This design was run with modified .lib files in place of the original ASAP7 PDK's. Gate delays, capacitances and power were changed (see the excerpt below), so these are not the results of the original ASAP7. The PDK's .lef, .gds and wire RC files are unchanged.

==> src/rtl/cpu_cs_useq_ctl.sv <==
// Control-store microsequencer: issues one microaddress per MACLK pulse and
// executes NEXT/JUMP/CJMP/CALL/RET/STOP commands with a small return stack.
module cpu_cs_useq_ctl #(
  parameter int unsigned STACK_DEPTH = 4
) (
  input  logic        CLK,
  input  logic        RESET_n,
  input  logic        START,
  input  logic [12:0] START_ADDR_12_0,
  input  logic        CMD_VALID,
  input  logic [2:0]  CMD_2_0,
  input  logic        COND,
  input  logic [12:0] TARGET_12_0,
  output logic [12:0] CSA_12_0,
  output logic        MACLK,
  output logic        PD1,
  output logic        BUSY,
  output logic        ERR,
  output logic [1:0]  ERR_CODE_1_0,
  output logic [2:0]  DEPTH_2_0
);

  typedef enum logic [1:0] {StIdle, StIssue, StWait, StError} state_e;

  localparam logic [2:0] CmdNext = 3'b000;
  localparam logic [2:0] CmdJump = 3'b001;
  localparam logic [2:0] CmdCjmp = 3'b010;
  localparam logic [2:0] CmdCall = 3'b011;
  localparam logic [2:0] CmdRet  = 3'b100;
  localparam logic [2:0] CmdStop = 3'b101;

  localparam logic [1:0] ErrNone      = 2'b00;
  localparam logic [1:0] ErrOverflow  = 2'b01;
  localparam logic [1:0] ErrUnderflow = 2'b10;
  localparam logic [1:0] ErrReserved  = 2'b11;

  localparam logic [2:0] FullDepth = 3'(STACK_DEPTH);

  state_e      state_q, state_d;
  logic [12:0] csa_q, csa_d;
  logic [12:0] csa_inc;
  logic [12:0] stack_top;
  logic        maclk_q, pd1_q;
  logic [1:0]  err_code_q, err_code_d;
  logic [2:0]  depth_q, depth_d;
  logic        push, clear_stack;
  logic [12:0] stack_q [STACK_DEPTH];

  // 13-bit add wraps 1FFF to 0000 naturally.
  assign csa_inc = csa_q + 13'd1;

  // Entry depth_q-1 is the top of stack.
  always_comb begin
    stack_top = '0;
    for (int i = 0; i < STACK_DEPTH; i++) begin
      if (depth_q == 3'(i + 1)) stack_top = stack_q[i];
    end
  end

  always_comb begin
    state_d     = state_q;
    csa_d       = csa_q;
    err_code_d  = err_code_q;
    depth_d     = depth_q;
    push        = 1'b0;
    clear_stack = 1'b0;
    unique case (state_q)
      StIdle: begin
        if (START) begin
          csa_d   = START_ADDR_12_0;
          state_d = StIssue;
        end
      end
      StIssue: state_d = StWait;
      StWait: begin
        if (CMD_VALID) begin
          case (CMD_2_0)
            CmdNext: begin
              csa_d   = csa_inc;
              state_d = StIssue;
            end
            CmdJump: begin
              csa_d   = TARGET_12_0;
              state_d = StIssue;
            end
            CmdCjmp: begin
              csa_d   = COND ? TARGET_12_0 : csa_inc;
              state_d = StIssue;
            end
            CmdCall: begin
              if (depth_q == FullDepth) begin
                err_code_d = ErrOverflow;
                state_d    = StError;
              end else begin
                push    = 1'b1;
                depth_d = depth_q + 3'd1;
                csa_d   = TARGET_12_0;
                state_d = StIssue;
              end
            end
            CmdRet: begin
              if (depth_q == 3'd0) begin
                err_code_d = ErrUnderflow;
                state_d    = StError;
              end else begin
                depth_d = depth_q - 3'd1;
                csa_d   = stack_top;
                state_d = StIssue;
              end
            end
            CmdStop: state_d = StIdle;
            default: begin
              err_code_d = ErrReserved;
              state_d    = StError;
            end
          endcase
        end
      end
      StError: begin
        if (START) begin
          clear_stack = 1'b1;
          depth_d     = '0;
          err_code_d  = ErrNone;
          csa_d       = START_ADDR_12_0;
          state_d     = StIssue;
        end
      end
      default: state_d = StIdle;
    endcase
  end

  always_ff @(posedge CLK) begin
    if (!RESET_n) begin
      state_q    <= StIdle;
      csa_q      <= '0;
      maclk_q    <= 1'b0;
      pd1_q      <= 1'b1;
      err_code_q <= ErrNone;
      depth_q    <= '0;
      for (int i = 0; i < STACK_DEPTH; i++) stack_q[i] <= '0;
    end else begin
      state_q    <= state_d;
      csa_q      <= csa_d;
      // Strobes come from the next state so they toggle only on the clock edge.
      maclk_q    <= (state_d == StIssue);
      pd1_q      <= !((state_d == StIssue) || (state_d == StWait));
      err_code_q <= err_code_d;
      depth_q    <= depth_d;
      for (int i = 0; i < STACK_DEPTH; i++) begin
        if (clear_stack) begin
          stack_q[i] <= '0;
        end else if (push && (depth_q == 3'(i))) begin
          stack_q[i] <= csa_inc;
        end
      end
    end
  end

  assign CSA_12_0     = csa_q;
  assign MACLK        = maclk_q;
  assign PD1          = pd1_q;
  assign BUSY         = (state_q == StIssue) || (state_q == StWait);
  assign ERR          = (state_q == StError);
  assign ERR_CODE_1_0 = err_code_q;
  assign DEPTH_2_0    = depth_q;

endmodule

==> config.mk <==
export PLATFORM = asap7
export DESIGN_NAME = cpu_cs_useq_ctl
export DESIGN_NICKNAME = d
export VERILOG_FILES = /design/src/rtl/cpu_cs_useq_ctl.sv
export SDC_FILE = /design/constraint.sdc
export NUM_CORES = 1
export LEC_CHECK = 0
export ABC_AREA = 1
export BUFFER_PORTS_ARGS = -buffer_cell BUFx2_ASAP7_75t_R
export CAP_MARGIN = 20
export CORE_MARGIN = 3
export CORE_UTILIZATION = 45
export CORNER = TC
export DETAILED_ROUTE_END_ITERATION = 10
export PLACE_DENSITY_LB_ADDON = 0.3
export SYNTH_ARGS = -nofsm -noshare
export SYNTH_HDL_FRONTEND = slang
export SYNTH_SLANG_ARGS = --single-unit
export TC_NLDM_LIB_FILES = /design/modified/asap7sc7p5t_AO_RVT_TT_nldm_211120.lib /design/modified/asap7sc7p5t_INVBUF_RVT_TT_nldm_220122.lib /design/modified/asap7sc7p5t_OA_RVT_TT_nldm_211120.lib /design/modified/asap7sc7p5t_SIMPLE_RVT_TT_nldm_211120.lib /design/modified/asap7sc7p5t_SEQ_RVT_TT_nldm_220123.lib
==> constraint.sdc <==
# times in ps, capacitances in fF
create_clock -name CLK -period 230 [get_ports CLK]
set_clock_uncertainty 20 [all_clocks]
set_input_delay 11.5 -clock CLK [delete_from_list [all_inputs] [get_ports CLK]]
set_output_delay 11.5 -clock CLK [all_outputs]
set_load 1 [all_outputs]
==> asap7_excerpts/config.mk <==
# From asap7/config.mk (excerpt)
# A value set with ?= is a default, which the design's own settings replace.
export DONT_USE_CELLS          = *x1p*_ASAP7* *xp*_ASAP7*
export DONT_USE_CELLS          += SDF* ICG*
export MIN_ROUTING_LAYER       ?= M2
export MIN_CLK_ROUTING_LAYER   ?= M4
export MAX_ROUTING_LAYER       ?= M7
==> asap7_excerpts/tech.lef <==
# From asap7/lef/asap7_tech_1x_201209.lef (excerpt)
LAYER M1
  TYPE ROUTING ;
  DIRECTION VERTICAL ;
  PITCH 0.036 ;
  WIDTH 0.018 ;
END M1
LAYER M2
  TYPE ROUTING ;
  DIRECTION HORIZONTAL ;
  WIDTH 0.018 ;
  PITCH 0.045 0.036 ;
END M2
LAYER M3
  TYPE ROUTING ;
  DIRECTION VERTICAL ;
  PITCH 0.036 ;
  WIDTH 0.018 ;
END M3
LAYER M4
  TYPE ROUTING ;
  DIRECTION HORIZONTAL ;
  PITCH 0.048 ;
  WIDTH 0.024 ;
END M4
LAYER M5
  TYPE ROUTING ;
  DIRECTION VERTICAL ;
  PITCH 0.048 ;
  WIDTH 0.024 ;
END M5
LAYER M6
  TYPE ROUTING ;
  DIRECTION HORIZONTAL ;
  PITCH 0.064 ;
  WIDTH 0.032 ;
END M6
LAYER M7
  TYPE ROUTING ;
  DIRECTION VERTICAL ;
  PITCH 0.064 ;
  WIDTH 0.032 ;
  TYPE ROUTING ;
  DIRECTION VERTICAL ;
END M7
# From asap7/lef/asap7sc7p5t_28_R_1x_220121a.lef (excerpt)
SITE asap7sc7p5t
  CLASS CORE ;
  SIZE 0.054 BY 0.270 ;
END asap7sc7p5t
==> asap7_excerpts/setRC.tcl <==
# From asap7/setRC.tcl (excerpt)
# Resistance in kohm and capacitance in fF, per um of wire. Final timing uses extracted values instead.
set_layer_rc -layer M2 -resistance 4.62311E-02 -capacitance 1.84542E-01
set_layer_rc -layer M3 -resistance 3.63251E-02 -capacitance 1.53955E-01
set_layer_rc -layer M4 -resistance 2.03083E-02 -capacitance 1.89434E-01
set_layer_rc -layer M5 -resistance 1.93005E-02 -capacitance 1.71593E-01
set_layer_rc -layer M6 -resistance 1.18619E-02 -capacitance 1.76146E-01
set_layer_rc -layer M7 -resistance 1.25311E-02 -capacitance 1.47030E-01
set_wire_rc -signal -resistance 3.23151E-02 -capacitance 1.73323E-01
set_wire_rc -clock -resistance 5.13971E-02 -capacitance 1.44549E-01
==> asap7_excerpts/modified/cells.lib <==
/* modified .lib: these are not the original PDK's values */
/* Excerpt of the modified library that the flow read. It holds, for a selection of cell families,
   the type with the most total area after synthesis of the first run. It also covers part of the
   worst setup path after synthesis of the first run. Delay tables are given for some arcs of that
   path, cut to the rows and columns near its slews and loads. The other tables are samples, cut to
   their first index points. Units and nominal conditions, the same in each file, are given once.
   Other cells, attributes and tables are omitted. */
/* /design/modified/asap7sc7p5t_AO_RVT_TT_nldm_211120.lib (modified) */
library (asap7sc7p5t_AO_RVT_TT_nldm_211120) {
  delay_model : table_lookup;
  capacitive_load_unit (1,ff);
  leakage_power_unit : "1pW";
  time_unit : "1ps";
  voltage_unit : "1V";
  nom_voltage : 0.7;
  lu_table_template (delay_template_7x7_x1) {
    variable_1 : input_net_transition;
    variable_2 : total_output_net_capacitance;
  }
  power_lut_template (power_template_7x7_x1) {
    variable_1 : input_transition_time;
    variable_2 : total_output_net_capacitance;
  }
  cell (AOI21x1_ASAP7_75t_R) {
    area : 0.11664;
    pin (Y) {
      direction : output;
      function : "(!A1 * !B) + (!A2 * !B)";
      timing () {
        related_pin : "A1";
        timing_sense : negative_unate;
        timing_type : combinational;
        cell_fall (delay_template_7x7_x1) {
          index_1 ("5, 10, 20");
          index_2 ("2.88, 5.76");
          values ( \
            "8.71074, 13.731", \
            "9.67307, 14.6909", \
            "11.7246, 16.6931" \
          );
        }
      }
    }
    pin (A1) {
      direction : input;
      capacitance : 1.03464;
      rise_capacitance : 1.02191;
      fall_capacitance : 1.03464;
    }
    pin (A2) {
      direction : input;
      capacitance : 0.895859;
      rise_capacitance : 0.895859;
      fall_capacitance : 0.895092;
    }
    pin (B) {
      direction : input;
      capacitance : 1.05496;
      rise_capacitance : 1.05496;
      fall_capacitance : 1.05313;
    }
  }
  cell (AOI22x1_ASAP7_75t_R) {
    area : 0.1458;
    leakage_power () {
      value : 195.74;
    }
    pin (Y) {
      direction : output;
      function : "(!A1 * !B1) + (!A1 * !B2) + (!A2 * !B1) + (!A2 * !B2)";
      internal_power () {
        related_pin : "B2";
        when : "(!A1 * !A2 * B1)";
        rise_power (power_template_7x7_x1) {
          index_1 ("5, 10");
          index_2 ("0.72, 1.44");
          values ( \
            "0.309128, 0.312044", \
            "0.303179, 0.306789" \
          );
        }
      }
    }
    pin (A1) {
      direction : input;
      capacitance : 0.996263;
      rise_capacitance : 0.996263;
      fall_capacitance : 0.979932;
    }
    pin (A2) {
      direction : input;
      capacitance : 1.12109;
      rise_capacitance : 1.12103;
      fall_capacitance : 1.12109;
    }
    pin (B1) {
      direction : input;
      capacitance : 0.909033;
      rise_capacitance : 0.909033;
      fall_capacitance : 0.908156;
    }
    pin (B2) {
      direction : input;
      capacitance : 1.04286;
      rise_capacitance : 1.02983;
      fall_capacitance : 1.04286;
    }
  }
}
/* /design/modified/asap7sc7p5t_INVBUF_RVT_TT_nldm_220122.lib (modified) */
library (asap7sc7p5t_INVBUF_RVT_TT_nldm_211120) {
  lu_table_template (delay_template_7x7_x1) {
    variable_1 : input_net_transition;
    variable_2 : total_output_net_capacitance;
  }
  power_lut_template (power_template_7x7_x1) {
    variable_1 : input_transition_time;
    variable_2 : total_output_net_capacitance;
  }
  cell (BUFx2_ASAP7_75t_R) {
    area : 0.0729;
    leakage_power () {
      value : 192.361;
    }
    pin (Y) {
      direction : output;
      function : "A";
    }
    pin (A) {
      direction : input;
      capacitance : 0.550307;
      rise_capacitance : 0.550307;
      fall_capacitance : 0.550257;
    }
  }
  cell (BUFx6f_ASAP7_75t_R) {
    area : 0.1458;
    pin (Y) {
      direction : output;
      function : "A";
      timing () {
        related_pin : "A";
        timing_sense : positive_unate;
        timing_type : combinational;
        cell_fall (delay_template_7x7_x1) {
          index_1 ("5, 10, 20");
          index_2 ("2.88, 5.76, 11.52");
          values ( \
            "9.35492, 10.6815, 12.8998", \
            "10.4346, 11.7624, 13.9851", \
            "12.5436, 13.8526, 16.0756" \
          );
        }
      }
    }
    pin (A) {
      direction : input;
      capacitance : 1.23896;
      rise_capacitance : 1.23774;
      fall_capacitance : 1.23896;
    }
  }
  cell (INVx1_ASAP7_75t_R) {
    area : 0.04374;
    leakage_power () {
      value : 58.8326;
    }
    pin (Y) {
      direction : output;
      function : "!A";
      internal_power () {
        related_pin : "A";
        rise_power (power_template_7x7_x1) {
          index_1 ("5, 10");
          index_2 ("0.72, 1.44");
          values ( \
            "0.117929, 0.121014", \
            "0.11275, 0.115661" \
          );
        }
      }
    }
    pin (A) {
      direction : input;
      capacitance : 0.694319;
      rise_capacitance : 0.694319;
      fall_capacitance : 0.694005;
    }
  }
  cell (INVx4_ASAP7_75t_R) {
    area : 0.08748;
    pin (Y) {
      direction : output;
      function : "!A";
      timing () {
        related_pin : "A";
        timing_sense : negative_unate;
        timing_type : combinational;
        cell_fall (delay_template_7x7_x1) {
          index_1 ("40, 80");
          index_2 ("2.88, 5.76");
          values ( \
            "10.0232, 13.75", \
            "13.0482, 18.2065" \
          );
        }
      }
    }
    pin (A) {
      direction : input;
      capacitance : 2.61682;
      rise_capacitance : 2.61643;
      fall_capacitance : 2.61682;
    }
  }
}
/* /design/modified/asap7sc7p5t_OA_RVT_TT_nldm_211120.lib (modified) */
library (asap7sc7p5t_OA_RVT_TT_nldm_211120) {
  lu_table_template (delay_template_7x7_x1) {
    variable_1 : input_net_transition;
    variable_2 : total_output_net_capacitance;
  }
  cell (OA21x2_ASAP7_75t_R) {
    area : 0.10206;
    leakage_power () {
      value : 195.604;
    }
    pin (Y) {
      direction : output;
      function : "(A1 * B) + (A2 * B)";
      timing () {
        related_pin : "A1";
        timing_sense : positive_unate;
        timing_type : combinational;
        cell_rise (delay_template_7x7_x1) {
          index_1 ("5, 10, 20");
          index_2 ("1.44, 2.88");
          values ( \
            "21.2452, 24.9598", \
            "22.7771, 26.4892", \
            "26.1113, 29.767" \
          );
        }
      }
    }
    pin (A1) {
      direction : input;
      capacitance : 0.715542;
      rise_capacitance : 0.705817;
      fall_capacitance : 0.715542;
    }
    pin (A2) {
      direction : input;
      capacitance : 0.754509;
      rise_capacitance : 0.753262;
      fall_capacitance : 0.754509;
    }
    pin (B) {
      direction : input;
      capacitance : 0.738724;
      rise_capacitance : 0.738724;
      fall_capacitance : 0.728993;
    }
  }
}
/* /design/modified/asap7sc7p5t_SIMPLE_RVT_TT_nldm_211120.lib (modified) */
library (asap7sc7p5t_SIMPLE_RVT_TT_nldm_211120) {
  lu_table_template (delay_template_7x7_x1) {
    variable_1 : input_net_transition;
    variable_2 : total_output_net_capacitance;
  }
  cell (AND2x4_ASAP7_75t_R) {
    area : 0.1458;
    pin (Y) {
      direction : output;
      function : "(A * B)";
      timing () {
        related_pin : "A";
        timing_sense : positive_unate;
        timing_type : combinational;
        cell_fall (delay_template_7x7_x1) {
          index_1 ("5, 10, 20");
          index_2 ("2.88, 5.76, 11.52");
          values ( \
            "10.2247, 11.858, 14.6567", \
            "11.1504, 12.7871, 15.5867", \
            "13.1172, 14.7631, 17.5481" \
          );
        }
      }
    }
    pin (A) {
      direction : input;
      capacitance : 1.09442;
      rise_capacitance : 1.09442;
      fall_capacitance : 1.07015;
    }
    pin (B) {
      direction : input;
      capacitance : 1.05547;
      rise_capacitance : 1.05443;
      fall_capacitance : 1.05547;
    }
  }
  cell (AND3x1_ASAP7_75t_R) {
    area : 0.08748;
    leakage_power () {
      value : 114.866;
    }
    pin (Y) {
      direction : output;
      function : "(A * B * C)";
    }
    pin (A) {
      direction : input;
      capacitance : 0.631038;
      rise_capacitance : 0.630339;
      fall_capacitance : 0.631038;
    }
    pin (B) {
      direction : input;
      capacitance : 0.591726;
      rise_capacitance : 0.591726;
      fall_capacitance : 0.578978;
    }
    pin (C) {
      direction : input;
      capacitance : 0.59095;
      rise_capacitance : 0.59095;
      fall_capacitance : 0.577026;
    }
  }
  cell (NAND2x1_ASAP7_75t_R) {
    area : 0.08748;
    leakage_power () {
      value : 85.7614;
    }
    pin (Y) {
      direction : output;
      function : "(!A) + (!B)";
      timing () {
        related_pin : "A";
        timing_sense : negative_unate;
        timing_type : combinational;
        cell_rise (delay_template_7x7_x1) {
          index_1 ("5, 10, 20");
          index_2 ("0.72, 1.44, 2.88");
          values ( \
            "9.33939, 12.0072, 17.2105", \
            "10.8833, 13.6386, 18.8246", \
            "14.1756, 16.879, 22.1293" \
          );
        }
      }
    }
    pin (A) {
      direction : input;
      capacitance : 0.970379;
      rise_capacitance : 0.970379;
      fall_capacitance : 0.934892;
    }
    pin (B) {
      direction : input;
      capacitance : 0.970524;
      rise_capacitance : 0.969066;
      fall_capacitance : 0.970524;
    }
  }
  cell (NOR2x1_ASAP7_75t_R) {
    area : 0.08748;
    leakage_power () {
      value : 71.3946;
    }
    pin (Y) {
      direction : output;
      function : "(!A * !B)";
      timing () {
        related_pin : "A";
        timing_sense : negative_unate;
        timing_type : combinational;
        cell_rise (delay_template_7x7_x1) {
          index_1 ("5, 10");
          index_2 ("0.72, 1.44, 2.88");
          values ( \
            "7.78677, 10.1407, 14.778", \
            "9.04829, 11.4208, 16.0822" \
          );
        }
      }
    }
    pin (A) {
      direction : input;
      capacitance : 1.0314;
      rise_capacitance : 0.992655;
      fall_capacitance : 1.0314;
    }
    pin (B) {
      direction : input;
      capacitance : 1.0477;
      rise_capacitance : 1.0477;
      fall_capacitance : 1.04515;
    }
  }
  cell (OR2x2_ASAP7_75t_R) {
    area : 0.08748;
    leakage_power () {
      value : 103.628;
    }
    pin (Y) {
      direction : output;
      function : "(A) + (B)";
    }
    pin (A) {
      direction : input;
      capacitance : 0.689135;
      rise_capacitance : 0.673823;
      fall_capacitance : 0.689135;
    }
    pin (B) {
      direction : input;
      capacitance : 0.708239;
      rise_capacitance : 0.708239;
      fall_capacitance : 0.7066;
    }
  }
  cell (OR3x2_ASAP7_75t_R) {
    area : 0.10206;
    pin (Y) {
      direction : output;
      function : "(A) + (B) + (C)";
      timing () {
        related_pin : "C";
        timing_sense : positive_unate;
        timing_type : combinational;
        cell_fall (delay_template_7x7_x1) {
          index_1 ("10, 20, 40");
          index_2 ("2.88, 5.76");
          values ( \
            "24.5967, 28.6202", \
            "25.8327, 29.8765", \
            "28.2, 32.2342" \
          );
        }
      }
    }
    pin (A) {
      direction : input;
      capacitance : 0.804386;
      rise_capacitance : 0.804386;
      fall_capacitance : 0.803375;
    }
    pin (B) {
      direction : input;
      capacitance : 0.749512;
      rise_capacitance : 0.734048;
      fall_capacitance : 0.749512;
    }
    pin (C) {
      direction : input;
      capacitance : 0.789439;
      rise_capacitance : 0.773697;
      fall_capacitance : 0.789439;
    }
  }
  cell (XOR2x2_ASAP7_75t_R) {
    area : 0.16038;
    leakage_power () {
      value : 174.685;
    }
    pin (Y) {
      direction : output;
      function : "(A * !B) + (!A * B)";
      timing () {
        related_pin : "A";
        timing_sense : positive_unate;
        timing_type : combinational;
        when : "!B";
        cell_rise (delay_template_7x7_x1) {
          index_1 ("5, 10");
          index_2 ("1.44, 2.88, 5.76");
          values ( \
            "13.8864, 16.2415, 20.2777", \
            "14.6136, 16.967, 21.0032" \
          );
        }
      }
    }
    pin (A) {
      direction : input;
      capacitance : 0.95767;
      rise_capacitance : 0.872713;
      fall_capacitance : 0.95767;
    }
    pin (B) {
      direction : input;
      capacitance : 1.01091;
      rise_capacitance : 1.01091;
      fall_capacitance : 1.00291;
    }
  }
}
/* /design/modified/asap7sc7p5t_SEQ_RVT_TT_nldm_220123.lib (modified) */
library (asap7sc7p5t_SEQ_RVT_TT_nldm_220123) {
  lu_table_template (delay_template_7x7) {
    variable_1 : input_net_transition;
    variable_2 : total_output_net_capacitance;
  }
  power_lut_template (passive_power_template_7x1) {
    variable_1 : input_transition_time;
  }
  cell (DFFHQNx1_ASAP7_75t_R) {
    area : 0.2916;
    leakage_power () {
      value : 273.387;
    }
    pin (QN) {
      direction : output;
      function : "IQN";
      timing () {
        related_pin : "CLK";
        timing_sense : non_unate;
        timing_type : rising_edge;
        cell_rise (delay_template_7x7) {
          index_1 ("5, 10, 20");
          index_2 ("2.88, 5.76, 11.52");
          values ( \
            "47.159, 57.672, 76.3434", \
            "48.528, 59.0395, 77.711", \
            "51.1024, 61.6149, 80.2861" \
          );
        }
      }
    }
    pin (CLK) {
      direction : input;
      capacitance : 0.536452;
      rise_capacitance : 0.536148;
      fall_capacitance : 0.536452;
      internal_power () {
        when : "(!D * !QN)";
        fall_power (passive_power_template_7x1) {
          index_1 ("5, 10");
          values ( \
            "0.332825, 0.330835" \
          );
        }
      }
    }
    pin (D) {
      direction : input;
      capacitance : 0.631469;
      rise_capacitance : 0.631469;
      fall_capacitance : 0.627948;
    }
    ff (IQN,IQNN) {
      clocked_on : "CLK";
      next_state : "!D";
    }
  }
}
The following results are with the modified .lib, not the original.
-- Yosys cells after proc, flatten, opt, wreduce, memory -nomap -nowiden
Memory sizes are Yosys's and may differ from the RTL's.
Index checks and enable logic that the tools add are counted.
- register bits after elaboration: 22
- bits in latches: 0
- RAM bits: 52
- bits in read-only memories: 0
- bits of input ports: 34
- output and inout bits: 22
- memories kept: 1
- $add $sub $neg: 3
- $mul: 0
- div/mod/pow operators: 0
- magnitude comparators: 0
- equal/unequal tests: 24
- shift-type cells: 0
- multiplexer cells: 63
- bitwise gates (word level): 8
- reductions and logical operators: 18
- memory list (memory ; depth ; width ; read ports ; clocked after Yosys merged registers in ; wr ports ; line ; text):
    stack_q ; 4 ; 13 ; 4 ; 0 ; 4 ; 47 ; logic [12:0] stack_q [STACK_DEPTH];
- operators with widths (kind ; number):
    two-way mux 13 bit ; 17
    one-hot mux 13 bit (5 select lines) ; 1
    two-way mux 1 bit ; 26
    one-hot mux 13 bit (2 select lines) ; 1
    AND reduction 6 bit ; 3
    two-way mux 2 bit ; 8
    adder 13 x 1 -> 13 bit, second input constant ; 1
    == test 3 x 2 -> 1 bit, second input constant ; 4
    two-way mux 3 bit ; 4
    inequality test 3 bit, second input constant ; 4
    one-hot mux 2 bit (3 select lines) ; 2
    one-hot mux 3 bit (2 select lines) ; 2
    == test 3 bit, second input constant ; 3
    OR 1 bit ; 8
    one-hot mux 2 bit (4 select lines) ; 1
    == test 2 bit, second input constant ; 3
    == test 3 x 1 -> 1 bit, second input constant ; 2
    logical NOT 3 bit ; 2
    inequality test 2 bit, second input constant ; 3
    inequality test 6 x 1 -> 1 bit, second input constant ; 1
    == test 2 x 1 -> 1 bit, second input constant ; 2
    logical AND 1 bit ; 4
    one-hot mux 2 bit (2 select lines) ; 1
    nonzero test 2 bit ; 2
    other kinds (10) ; 11

-- Logic depth before layout (Yosys ltp)
Gate-level depths: netlist of the first run.
- depth after elaboration: 11
- gate-level depth with buffers: 10

-- Worst setup path after synthesis of the first run
OpenSTA, ideal clock, no wires.
- path type: reg-to-reg
- start: register depth_q[2], in the netlist DEPTH_2_0[2]
- end: register csa_q[6], in the netlist CSA_12_0[6]
- setup time: 13.4 ps
- data arrival time: 165.3 ps
- data required time: 196.6 ps
- path slack: 31.3 ps
- stages on the path, launching flop included: 9
- buffers on the path: 1
- clock period less this slack: 198.7 ps
- cells stage by stage: DFFHQNx1 INVx4 AND2x4 AOI21x1 AOI21x1 OR3x2 BUFx6f AO21x1 AOI21x1
- word-level cells in the longest chain between the ends: 9
- elaborated cells between the ends (all ways): 16
- ends and longest elaborated chain (what ; line ; text):
    start, declared ; 45 ; logic [2:0] depth_q, depth_d;
    start signal, assigned ; 148 ; depth_q <= depth_d;
    == test 3 x 1 -> 1 bit ; 56 ; if (depth_q == 3'(i + 1)) stack_top = stack_q[i];
    two-way mux 13 bit (4 in series) ; 56 ;
    two-way mux 13 bit ; 102 ; if (depth_q == 3'd0) begin
    one-hot mux 13 bit (5 select lines) ; 77 ; case (CMD_2_0)
    two-way mux 13 bit ; 76 ; if (CMD_VALID) begin
    one-hot mux 13 bit (2 select lines) ; 67 ; unique case (state_q)
    end signal, assigned ; 143 ; csa_q <= csa_d;
    end, declared ; 40 ; logic [12:0] csa_q, csa_d;
Parallel ways exist; a longest one is shown, timed or not. The select of a mux whose other input is x is not followed.
A chain may end at the register's enable or synchronous reset.

-- Worst setup path in the final report of the first run
- start: register depth_q[0], in the netlist DEPTH_2_0[0]
- end: register csa_q[4], in the netlist CSA_12_0[4]
Same word-level chain as after synthesis.

-- The excerpt's cells in the synthesized netlist of the first run
- instances and area (library cell ; number ; area of all instances (sq um)):
    DFFHQNx1 ; 74 ; 21.578
    AOI22x1 ; 47 ; 6.853
    AOI21x1 ; 52 ; 6.065
    INVx1 ; 111 ; 4.855
    NOR2x1 ; 25 ; 2.187
    AND3x1 ; 17 ; 1.487
    XOR2x2 ; 9 ; 1.443
    BUFx2 ; 12 ; 0.875
    BUFx6f ; 6 ; 0.875
    NAND2x1 ; 8 ; 0.700
    OR2x2 ; 8 ; 0.700
    OA21x2 ; 3 ; 0.306
    AND2x4 ; 2 ; 0.292
    INVx4 ; 2 ; 0.175
    OR3x2 ; 1 ; 0.102
    other types (17) ; 123 ; 13.545
    total ; 500 ; 62.038

-- Slew, load and delay along the worst setup path after synthesis of the first run
OpenSTA, ideal clock, no wires.
- path type: reg-to-reg
- launch clock arrival: 0.0 ps
- arcs (library cell ; timing arc ; edge in and out ; input transition (ps) ; output load (fF) ; arc delay (ps) ; output arrival (ps)):
    DFFHQNx1 ; CLK to QN ; rise to rise ; 0.0 ; 6.67 ; 59.3 ; 59.3
    INVx4 ; A to Y ; rise to fall ; 54.0 ; 3.51 ; 12.0 ; 71.3
    AND2x4 ; A to Y ; fall to fall ; 13.6 ; 4.31 ; 12.7 ; 83.9
    AOI21x1 ; A1 to Y ; fall to rise ; 6.4 ; 2.04 ; 9.4 ; 93.4
    AOI21x1 ; A1 to Y ; rise to fall ; 15.1 ; 4.09 ; 12.8 ; 106.2
    OR3x2 ; C to Y ; fall to fall ; 18.9 ; 3.60 ; 26.7 ; 132.9
    BUFx6f ; A to Y ; fall to fall ; 13.5 ; 6.28 ; 12.7 ; 145.6
    AO21x1 ; A1 to Y ; fall to fall ; 7.0 ; 1.05 ; 13.2 ; 158.8
    AOI21x1 ; B to Y ; fall to rise ; 7.6 ; 0.63 ; 6.5 ; 165.3
- data arrival time: 165.3 ps
- data required time: 196.6 ps
- path slack: 31.3 ps

The following results are with the modified .lib, not the original.
==> results.md, run 1 <==
Worst setup path:
- The element type at the critical path end is a flop.
- The worst flop-to-flop path startpoint is DEPTH_2_0[0]$_SDFFE_PN0P_.
- For this design, the slowest cell found on the critical path is DFFHQNx1_ASAP7_75t_R.
- The worst register-to-register path ends at CSA_12_0[4]$_SDFFE_PN0P_.
- The startpoint of the most critical setup path is DEPTH_2_0[0]$_SDFFE_PN0P_.
- The worst endpoint required time is 239 ps.
- The worst register-to-register path has a depth of 12.
- The largest fanout on the critical path is 15.
- STA classifies the critical path startpoint as a flop.
- By startpoint and endpoint, the worst setup path is classified as reg -> reg.
- The signal on the critical path passes through INVx2 -> AND3x1 -> BUFx3 -> AOI22x1 -> AOI21x1 -> NOR2x1 -> AOI22x1 -> BUFx2 -> INVx1 -> BUFx2 -> AOI21x1 -> BUFx2.
- STA puts the critical path data arrival time at 231 ps.
- The register-to-register path setup slack is 8 ps.
- The cell that appears most often on the critical path is BUFx2_ASAP7_75t_R.
- The largest single stage delay on the critical path is 56 ps.

Placed design:
- The number of port buffers is between 50 and 60.
- After legalization and detailed placement, the total HPWL measured 1040 um.
- The final RePlAce weighted congestion is 0.544.
- The cell area reported after detailed placement is 67.3 um2.
- After detailed placement, the design holds a cell count of 628.

Global route:
- The via count of the first global-routing pass is 4,584.
- The final global-route overflow total is 0.
- Entering global routing, the biggest net connects 19 pins.
- The wire length of the first global-routing pass is 2280 um.
- Global routing used 5.57% of the available tracks.

Detailed routing:
- For this run, design rule violations remaining after detail routing come to 0.
- The routed wire length is 1450 um.
- The via count of the routed design is 4,816.
- Summed over all nets, wire length on M4 after detailed routing comes to 164 um.
- The routed length on M3 is between 600 and 700 um.
- The count of nets left with antenna violations once routing finished came out at 0.
- In the final routing, the length of wire on M2 measures 525 um.
- The routed wirelength normalized by instance count is ~2.0 um.
- The post-detailed-route via-to-cell ratio is 6.65.
- Before antenna repair, the detailed router went through 4 iterations.
- After the first detailed-routing iteration, the DRC count stood at 81.

Synth:
- The post-synthesis net count is 534.
- The post-synthesis async set-or-reset flop share is 0%.
- The most used flip-flop cell after synthesis is DFFHQNx1_ASAP7_75t_R.
- The number of register bits inferred by synthesis is between 70 and 80.
- The fraction of post-synthesis cell area in the top cell type by area is between 30% and 40%.
- The cell with the most instances after synthesis is INVx1_ASAP7_75t_R.
- Summing the sequential cell areas from Yosys gives 34.8% of the chip area.
- In the post-synthesis netlist, the biggest area contributors are DFFHQNx1_ASAP7_75t_R 35%, AOI22x1_ASAP7_75t_R 11%, AOI21x1_ASAP7_75t_R 9.8%.
- The synthesized cell area is 62.0 um2.
- For this run, the number of Yosys warnings is 1.
- The synthesized netlist cell count is 500.
- The biggest area contributor in the post-synthesis netlist is DFFHQNx1_ASAP7_75t_R.
- The synthesized netlist contains 32 unique library cells.
- By count the netlist is led by 111 x INVx1_ASAP7_75t_R, 74 x DFFHQNx1_ASAP7_75t_R, 52 x AOI21x1_ASAP7_75t_R, 47 x AOI22x1_ASAP7_75t_R, 32 x AO21x1_ASAP7_75t_R.
- A synthesized cell averages 0.124 um2.

Cells and area:
- After the last flow step, the layout net total stands at 669.
- Cells with a size suffix above 1 make up slightly below 40% of the layout.
- The number of antenna diodes in the final layout is 0.
- The post-layout instance count excluding filler cells is 724.
- The area added between synthesis and finish is 20.5%.
- The finished cells cover 74.8 um2.

CTS:
- The clock tree root driver cell is BUFx4_ASAP7_75t_R.
- The clock latency on the worst-skew pair is 38 ps.
- The TritonCTS clock tree is done.
- Clock-pin slew was measured on the worst setup and hold paths at 15 ps.
- The number of H-tree levels is 3.
- The total clock sinks is 74.
- The maximum clock insertion buffer count is 2.
- The total CTS buffers is 9.

Power:
- In this run the static leakage power is 76.8 nW.
- In this run the power density over the cells is 11,500 nW/um2.
- VDD sags by at most about 4.4 mV.
- Power comes to 0.000859 W.

Timing:
- The number of max-slew violations in the final report was 0.
- The number of hold violations in the final report is 0.
- The setup-violating endpoint count in the final report is 0.
- The slew of the pin with the lowest slew margin is 57.4 ps.
- Hold is met by 1.95 ps.
- Subtracting the final worst setup slack from the clock period gives 222 ps.
- Setup repair after global routing left no endpoint under its margin.
- The worst max-slew margin expressed relative to the limit is 82.1%.
- The total negative slack is 0 ps.
- The highest clock rate is 4500 MHz.
- The part of the cycle the worst path needs is between 90% and 100%.

Min path:
- The min-delay analysis places its worst path in the category in -> reg.
- The instance count along the most critical hold path is 7.
- The sink of the worst hold path is DEPTH_2_0[1]$_SDFFE_PN0P_.
- The source of the worst hold timing path is CMD_2_0[1].

Floorplanning:
- The placeable core area is between 100 and 150 um2.
- The floorplan die area is between 300 and 400 um2.
- The number of ports placed on the die boundary is 56.
- The floorplan step set the die height to 17.7 um.
- In this run the horizontal extent of the chip is 17.7 um.
- The initial cell density of the core is a little under half.
- The number of core rows is 42.

Outcome:
- The flow ran to the end, and the final reports show no timing, DRC or antenna violations.

Run:
- The max-cap violation count is 0.
==> power by group <==
| group | internal (W) | switching, W |
|---|---|---|
| clock | 0.0000630 | 0.000161 |
| sequential | 0.000249 | 0.0000255 |
| combinational | 0.000129 | 0.000231 |
==> layout make-up <==
cell class                 count  area (um2)
timing repair buffer         146        10.8
inverter                     124        5.69
fill                         678        57.5
clock buffer                  11        1.11
multi-input combinational    280        32.6
sequential                    74        21.6
tap                           84        2.45
clock inverter                 5       0.467
==> how the worst max path moves through the flow <==
stage               cells past startpoint                       end  slack, ps
floorplan                               8  CSA_12_0[6]$_SDFFE_PN0P_         31
CTS                                    11  CSA_12_0[4]$_SDFFE_PN0P_          9
global route                           12  CSA_12_0[4]$_SDFFE_PN0P_          3
detailed placement                      7  CSA_12_0[0]$_SDFFE_PN0P_         22
global placement                        7  CSA_12_0[8]$_SDFFE_PN0P_         25
finish                                 12  CSA_12_0[4]$_SDFFE_PN0P_          8
==> critical path: cells and delay by family, from the launching register on <==
family                 cells  cell delay [ps]
buffers and inverters      6               74
AO/OA/AOI/OAI              4               34
AND/OR/NAND/NOR            2               24
flip-flops                 1               56
==> cells by family after synthesis <==
kind of cell / Yosys count / share of synthesized area [%]
buffers and inverters: 146 / 12.6
and+or+nand+nor: 92 / 13.9
DFF: 74 / 34.8
AOI/OAI and AO/OA: 178 / 36.1
xor gates and xnor gates: 10 / 2.61
==> what timing repair did <==
item	CTS	global route
hold buffers	79	0
gates resized for setup	0	0
setup buffers	0	1
hold endpoints to repair	22	0
endpoints found under the setup margin	0	1
==> per-stage QoR <==
stage          setup WS [ps]  utilization (%)
4_1_cts                 8.50             56.4
5_1_grt                 2.86             56.5
3_3_place_gp            25.4             50.9
6_report                7.60             56.5
3_5_place_dp            22.1             50.9
2_1_floorplan           31.3                -
==> sequential cells by signal, summed over array words and instances, names as in the netlist <==
| signal | cells |
|---|---|
| CSA_12_0 | 13 |
| DEPTH_2_0 | 3 |
| ERR_CODE_1_0 | 2 |
| MACLK | 1 |
| PD1 | 1 |
| stack_q | 52 |
| state_q | 2 |
==> layer usage <==
layer  track usage, %  share of wire [%]  vias to the layer above
M5               2.33                5.2                        2
M4               2.50                 11                       55
M7                  0                  0                        -
M1                  -                  -                     1929
M3               10.9                 47                      252
M2               11.4                 36                     2578
M6                  0                  0                        0
==> cells in the final DEF, fill, tap and decap left out <==
| cell | Yosys | routed |
|---|---|---|
| DFFHQNx1_ASAP7_75t_R | 74 | 74 |
| OR3x2_ASAP7_75t_R | 1 | 1 |
| NAND2x1_ASAP7_75t_R | 8 | 8 |
| AND2x4_ASAP7_75t_R | 2 | 2 |
| INVx3_ASAP7_75t_R | 1 | 1 |
| NOR2x1_ASAP7_75t_R | 25 | 25 |
| BUFx4f_ASAP7_75t_R | 1 | 1 |
| OR4x1_ASAP7_75t_R | 3 | 3 |
| AO21x1_ASAP7_75t_R | 32 | 32 |
| AOI22x1_ASAP7_75t_R | 47 | 47 |
| AND3x2_ASAP7_75t_R | 4 | 4 |
| AND3x1_ASAP7_75t_R | 17 | 17 |
| OR2x2_ASAP7_75t_R | 8 | 8 |
| AO22x1_ASAP7_75t_R | 10 | 10 |
| BUFx3_ASAP7_75t_R | 3 | 12 |
| BUFx2_ASAP7_75t_R | 12 | 135 |
| OA21x2_ASAP7_75t_R | 3 | 3 |
| AND2x2_ASAP7_75t_R | 14 | 14 |
| AOI21x1_ASAP7_75t_R | 52 | 52 |
| AOI211x1_ASAP7_75t_R | 4 | 4 |
| XOR2x2_ASAP7_75t_R | 9 | 9 |
| INVx1_ASAP7_75t_R | 111 | 111 |
| INVx2_ASAP7_75t_R | 10 | 10 |
| AOI221x1_ASAP7_75t_R | 1 | 1 |
| XNOR2x1_ASAP7_75t_R | 1 | 1 |
| INVx4_ASAP7_75t_R | 2 | 6 |
| OAI21x1_ASAP7_75t_R | 2 | 2 |
| AND4x1_ASAP7_75t_R | 3 | 3 |
| BUFx4_ASAP7_75t_R | 0 | 9 |
| OR3x1_ASAP7_75t_R | 2 | 2 |
| INVx6_ASAP7_75t_R | 0 | 1 |
| NOR2x2_ASAP7_75t_R | 5 | 5 |
| AO22x2_ASAP7_75t_R | 27 | 27 |
Power figures use the tool's default switching activity.
==> inputs of run 2 (changes only) <==
ABC_AREA = 0   (was 1)
The following results are with the modified .lib, not the original.
==> results.md, run 2 <==
Outcome:
- The run finished with clean final reports.

Cells and area:
- The register containing the most flip-flops in the final layout is stack_q.
- The total inserted antenna cells is 0 (unchanged).
- The net count of the finished layout is 665 (-0.60%).
- The post-layout instance count excluding filler cells is 719 (-0.69%).
- The fill cell total of the finished layout came to 688 (+1.5%).
- The number of flip-flops in the largest register is 52 (unchanged).
- The footprint of the flip-flops and latches is 21.6 um2 (unchanged).
- Relative to the synthesized area, the layout overhead comes to 22.8%.
- The top cell types in the final layout, fill and taps aside, are 121 x BUFx2_ASAP7_75t_R, 74 x DFFHQNx1_ASAP7_75t_R, 68 x AO21x1_ASAP7_75t_R.
- The footprint of the multi-input gates is 33.4 um2 (+2.3%).
- The layout cell share with drive strength beyond 1 is 43.0% (+4.2 points).
- The library cell used most frequently in the layout, excluding fill and tap cells, is BUFx2_ASAP7_75t_R.
- The final cell utilization of the core is 57.2% (+0.66 points).

Timing:
- The highest clock rate is 4430 MHz (-1.5%).
- Setup repair after global routing left no endpoint under its margin.
- The number of hold violations in the final report is 0 (unchanged).
- The slew of the pin with the lowest slew margin is 81.5 ps (+24.1 ps).
- The setup-violating endpoint count in the final report is 0 (unchanged).
- The number of max-slew violations in the final report came to 0 (unchanged).
- The total negative slack is 0 ps (unchanged).
- The worst-case hold slack is 1.55 ps (-0.405 ps).
- The final critical-path required period is 226 ps (+3.29 ps).
- The part of the cycle the worst path needs was 98.1% (+1.4 points).
- The worst max-slew margin expressed relative to the limit is 74.5% (-7.5 points).

Synth:
- The mean instance size in the synthesized netlist was 0.124 um2 (+0.20%).
- By instance count, the leading cell after synthesis is DFFHQNx1_ASAP7_75t_R.
- The synthesized cell area is 61.3 um2 (-1.2%).
- The post-synthesis net count is 527 (-1.3%).
- The Yosys warning count was 1 (unchanged).
- The post-synthesis async set-or-reset flop share was 0% (unchanged).
- Ranked by total cell area, the synthesized netlist is headed by DFFHQNx1_ASAP7_75t_R 35%, AO21x1_ASAP7_75t_R 9.7%, AND3x1_ASAP7_75t_R 6.1%.
- The largest area contributor in the netlist is DFFHQNx1_ASAP7_75t_R.
- The count of different cell masters after synthesis is 42 (+31%).
- The synthesized netlist cell count is 493 (-1.4%).
- The fraction of post-synthesis cell area in the top cell type by area came to 35.2% (+0.42 points).
- The portion of the post-synthesis area used by sequential elements is 35.2% (+0.42 points).
- The number of register bits inferred by synthesis is 74 (unchanged).
- In the synthesized netlist, the cells that appear most often are 74 x DFFHQNx1_ASAP7_75t_R, 68 x AO21x1_ASAP7_75t_R, 61 x INVx1_ASAP7_75t_R, 43 x AND3x1_ASAP7_75t_R, 33 x BUFx2_ASAP7_75t_R.
- The dominant synthesized flop cell is DFFHQNx1_ASAP7_75t_R.

CTS:
- The total CTS buffers is 9 (unchanged).
- The clock latency on the worst-skew pair is 38 ps (about the same).
- The post-CTS clock slew at the launch and capture registers of the worst setup and hold paths is 16 ps (about the same).
- The clock tree root driver cell is BUFx4_ASAP7_75t_R.
- The number of H-tree levels is 3 (unchanged).
- The maximum clock insertion buffer count is 2 (unchanged).
- The TritonCTS clock tree is done.
- The total clock sinks is 74 (unchanged).

Detailed routing:
- The violation count after the first detailed-route iteration is 180 (+120%).
- The via count of the routed design is 5,220 (+8.4%).
- The post-detailed-route via-to-cell ratio came to 7.26 (+9.1%).
- The routed wirelength normalized by instance count came to 2.29 um (+14%).
- The DRC violation count after routing is 0 (unchanged).
- The number of detailed-route iterations in the first pass was 4 (unchanged).
- The length of routed M4 wiring is 195 um (+19%).
- The post-detailed-route count of antenna-violating nets is 0 (unchanged).
- The routed length on M3 is 829 um (+21%).
- The sum of routed wire segments on M2 is 566 um (+7.8%).
- The routed wire length is 1650 um (+14%).

Worst setup path:
- STA classifies the critical path startpoint as a flop.
- The element type at the critical path end is a flop.
- The signal on the critical path passes through BUFx3 -> BUFx4f -> INVx2 -> BUFx3 -> NAND2x2 -> BUFx3 -> OAI22x1 -> AO222x2 -> AOI221x1 -> BUFx2 -> BUFx2 -> AOI22x1.
- The worst endpoint required time came to 237 ps (about the same).
- The largest fanout on the critical path is 13 (-2).
- The cell with the largest stage delay on the worst path is DFFHQNx1_ASAP7_75t_R.
- Counting stages on the worst path, the most repeated cell is BUFx3_ASAP7_75t_R.
- The critical path arrival was 233 ps (+2 ps).
- The peak per-stage delay on the critical path is 39 ps (-17 ps).
- The kind of critical path is reg -> reg.

Power:
- The highest ir drop seen on vdd is 4.44 mV (-0.21%).
- The sequential share of power is 35.8% (+3.9 points).
- The leakage power is 86.3 nW (+12%).
- The switching part of the total is 45.1% (-3.5 points).
- The part of the total power dissipated in the clock network is 31.0% (+4.9 points).
- The part of the total power dissipated in combinational logic is 33.2% (-8.8 points).
- The total power after layout is 0.000698 W (-19%).
- The power density relative to cell area is 9280 nW/um2 (-19%).
- The net load switching power was 0.000315 W (-25%).
- The internal cell power came to 0.000383 W (-13%).

Global route:
- The most used routing layer in global routing is M3.
- The wire length of the first global-routing pass is 2550 um (+12%).
- The combined global-route utilization of all metal layers is 6.27% (+0.70 points).
- The largest net degree at the start of global routing is 49 (+30).
- The M4 routing resource usage after global routing was 1.96% (-0.53 points).
- The M3 routing resource usage after global routing came to 13.3% (+2.4 points).
- The final global-route overflow total was 0 (unchanged).
- The M2 global-route usage was 13.2% (+1.8 points).
- The via count of the first global-routing pass is 4,834 (+5.5%).

Floorplanning:
- The horizontal extent of the die is 17.7 um (-0.40%).
- The floorplan die height is 17.7 um (-0.40%).
- The number of core rows came to 42 (unchanged).
- The number of ports placed on the die boundary is 56 (unchanged).
- The floorplan die area is 312 um2 (-0.80%).
- The initial cell density of the core is 46.6% (-0.35 points).
- The placeable core area was 132 um2 (-0.46%).

Run:
- The max-cap violation count is 0 (unchanged).

Placed design:
- The number of port buffers was 55 (unchanged).
- The final RePlAce weighted congestion is 0.553 (+1.7%).
- The estimated wirelength of the detail-placed design came to 1200 um (+16%).
- The count of placed standard cells including taps is 635 (+1.1%).

Min path:
- The min-delay analysis places its worst path in the category in -> reg.
-- run 2: worst max-delay path, delay by kind of cell (launching register included) --
family,cells,cell delay (ps)
flip-flops,1,39
AO/OA/AOI/OAI,4,47
buffers and inverters,7,93
AND/OR/NAND/NOR,1,10
-- run 2: layout make-up --
cell class	count	area share (%)
clock buffer	9	1.22
clock inverter	6	0.949
inverter	65	3.91
multi-input combinational	312	44.4
sequential	74	28.7
tap	84	3.25
timing repair buffer	169	17.6
-- run 2: per-layer routing --
layer,vias to the layer above,share of wire [%]
M7,-,0
M2,2757,34
M4,64,12
M6,0,0
M1,2008,-
M3,389,50
M5,2,3.5
-- run 2: per-stage QoR --
| stage | cell area [um2] | worst slack (ps) |
|---|---|---|
| 6_report | 75.3 | 4.31 |
| 5_1_grt | 75.3 | 0.188 |
| 4_1_cts | 74.9 | 3.47 |
| 3_5_place_dp | 68.4 | -0.783 |
| 3_3_place_gp | 68.4 | 4.23 |
| 2_1_floorplan | 61.5 | -2.47 |
-- run 2: kinds of logic after synthesis --
family	synth area share (%)
xor+xnor	3.43
simple gates	20.4
buf+inv	10.5
compound gates	30.5
flops	35.2
-- run 2: power groups by stage --
stage / sequential [W] / clock, W / combinational, W
global placement: 0.000258 / 0 / 0.000210
floorplan: 0.000259 / 0 / 0.000157
global route: 0.000251 / 0.000227 / 0.000244
finish: 0.000250 / 0.000216 / 0.000232
detailed placement: 0.000258 / 0 / 0.000211
CTS: 0.000250 / 0.000217 / 0.000228
-- run 2: what timing repair did --
item | in CTS | in global routing
hold buffers | 65 | 1
endpoints found under the setup margin | 1 | 15
resized for setup | 0 | 4
hold endpoints to repair | 25 | 1
setup buffers | 1 | 2
pin swaps | 0 | 1
-- run 2: final timing paths --
path / from / end / cells past startpoint / slack (ps)
worst max-delay path: DEPTH_2_0[1]$_SDFFE_PN0P_ / CSA_12_0[1]$_SDFFE_PN0P_ / 12 / 4
worst min-delay path: START_ADDR_12_0[1] / CSA_12_0[1]$_SDFFE_PN0P_ / 7 / 2
worst max register to register: DEPTH_2_0[1]$_SDFFE_PN0P_ / CSA_12_0[1]$_SDFFE_PN0P_ / 12 / 4
worst min register to register: stack_q[2][5]$_SDFFCE_PN0P_ / stack_q[2][5]$_SDFFCE_PN0P_ / 2 / 30
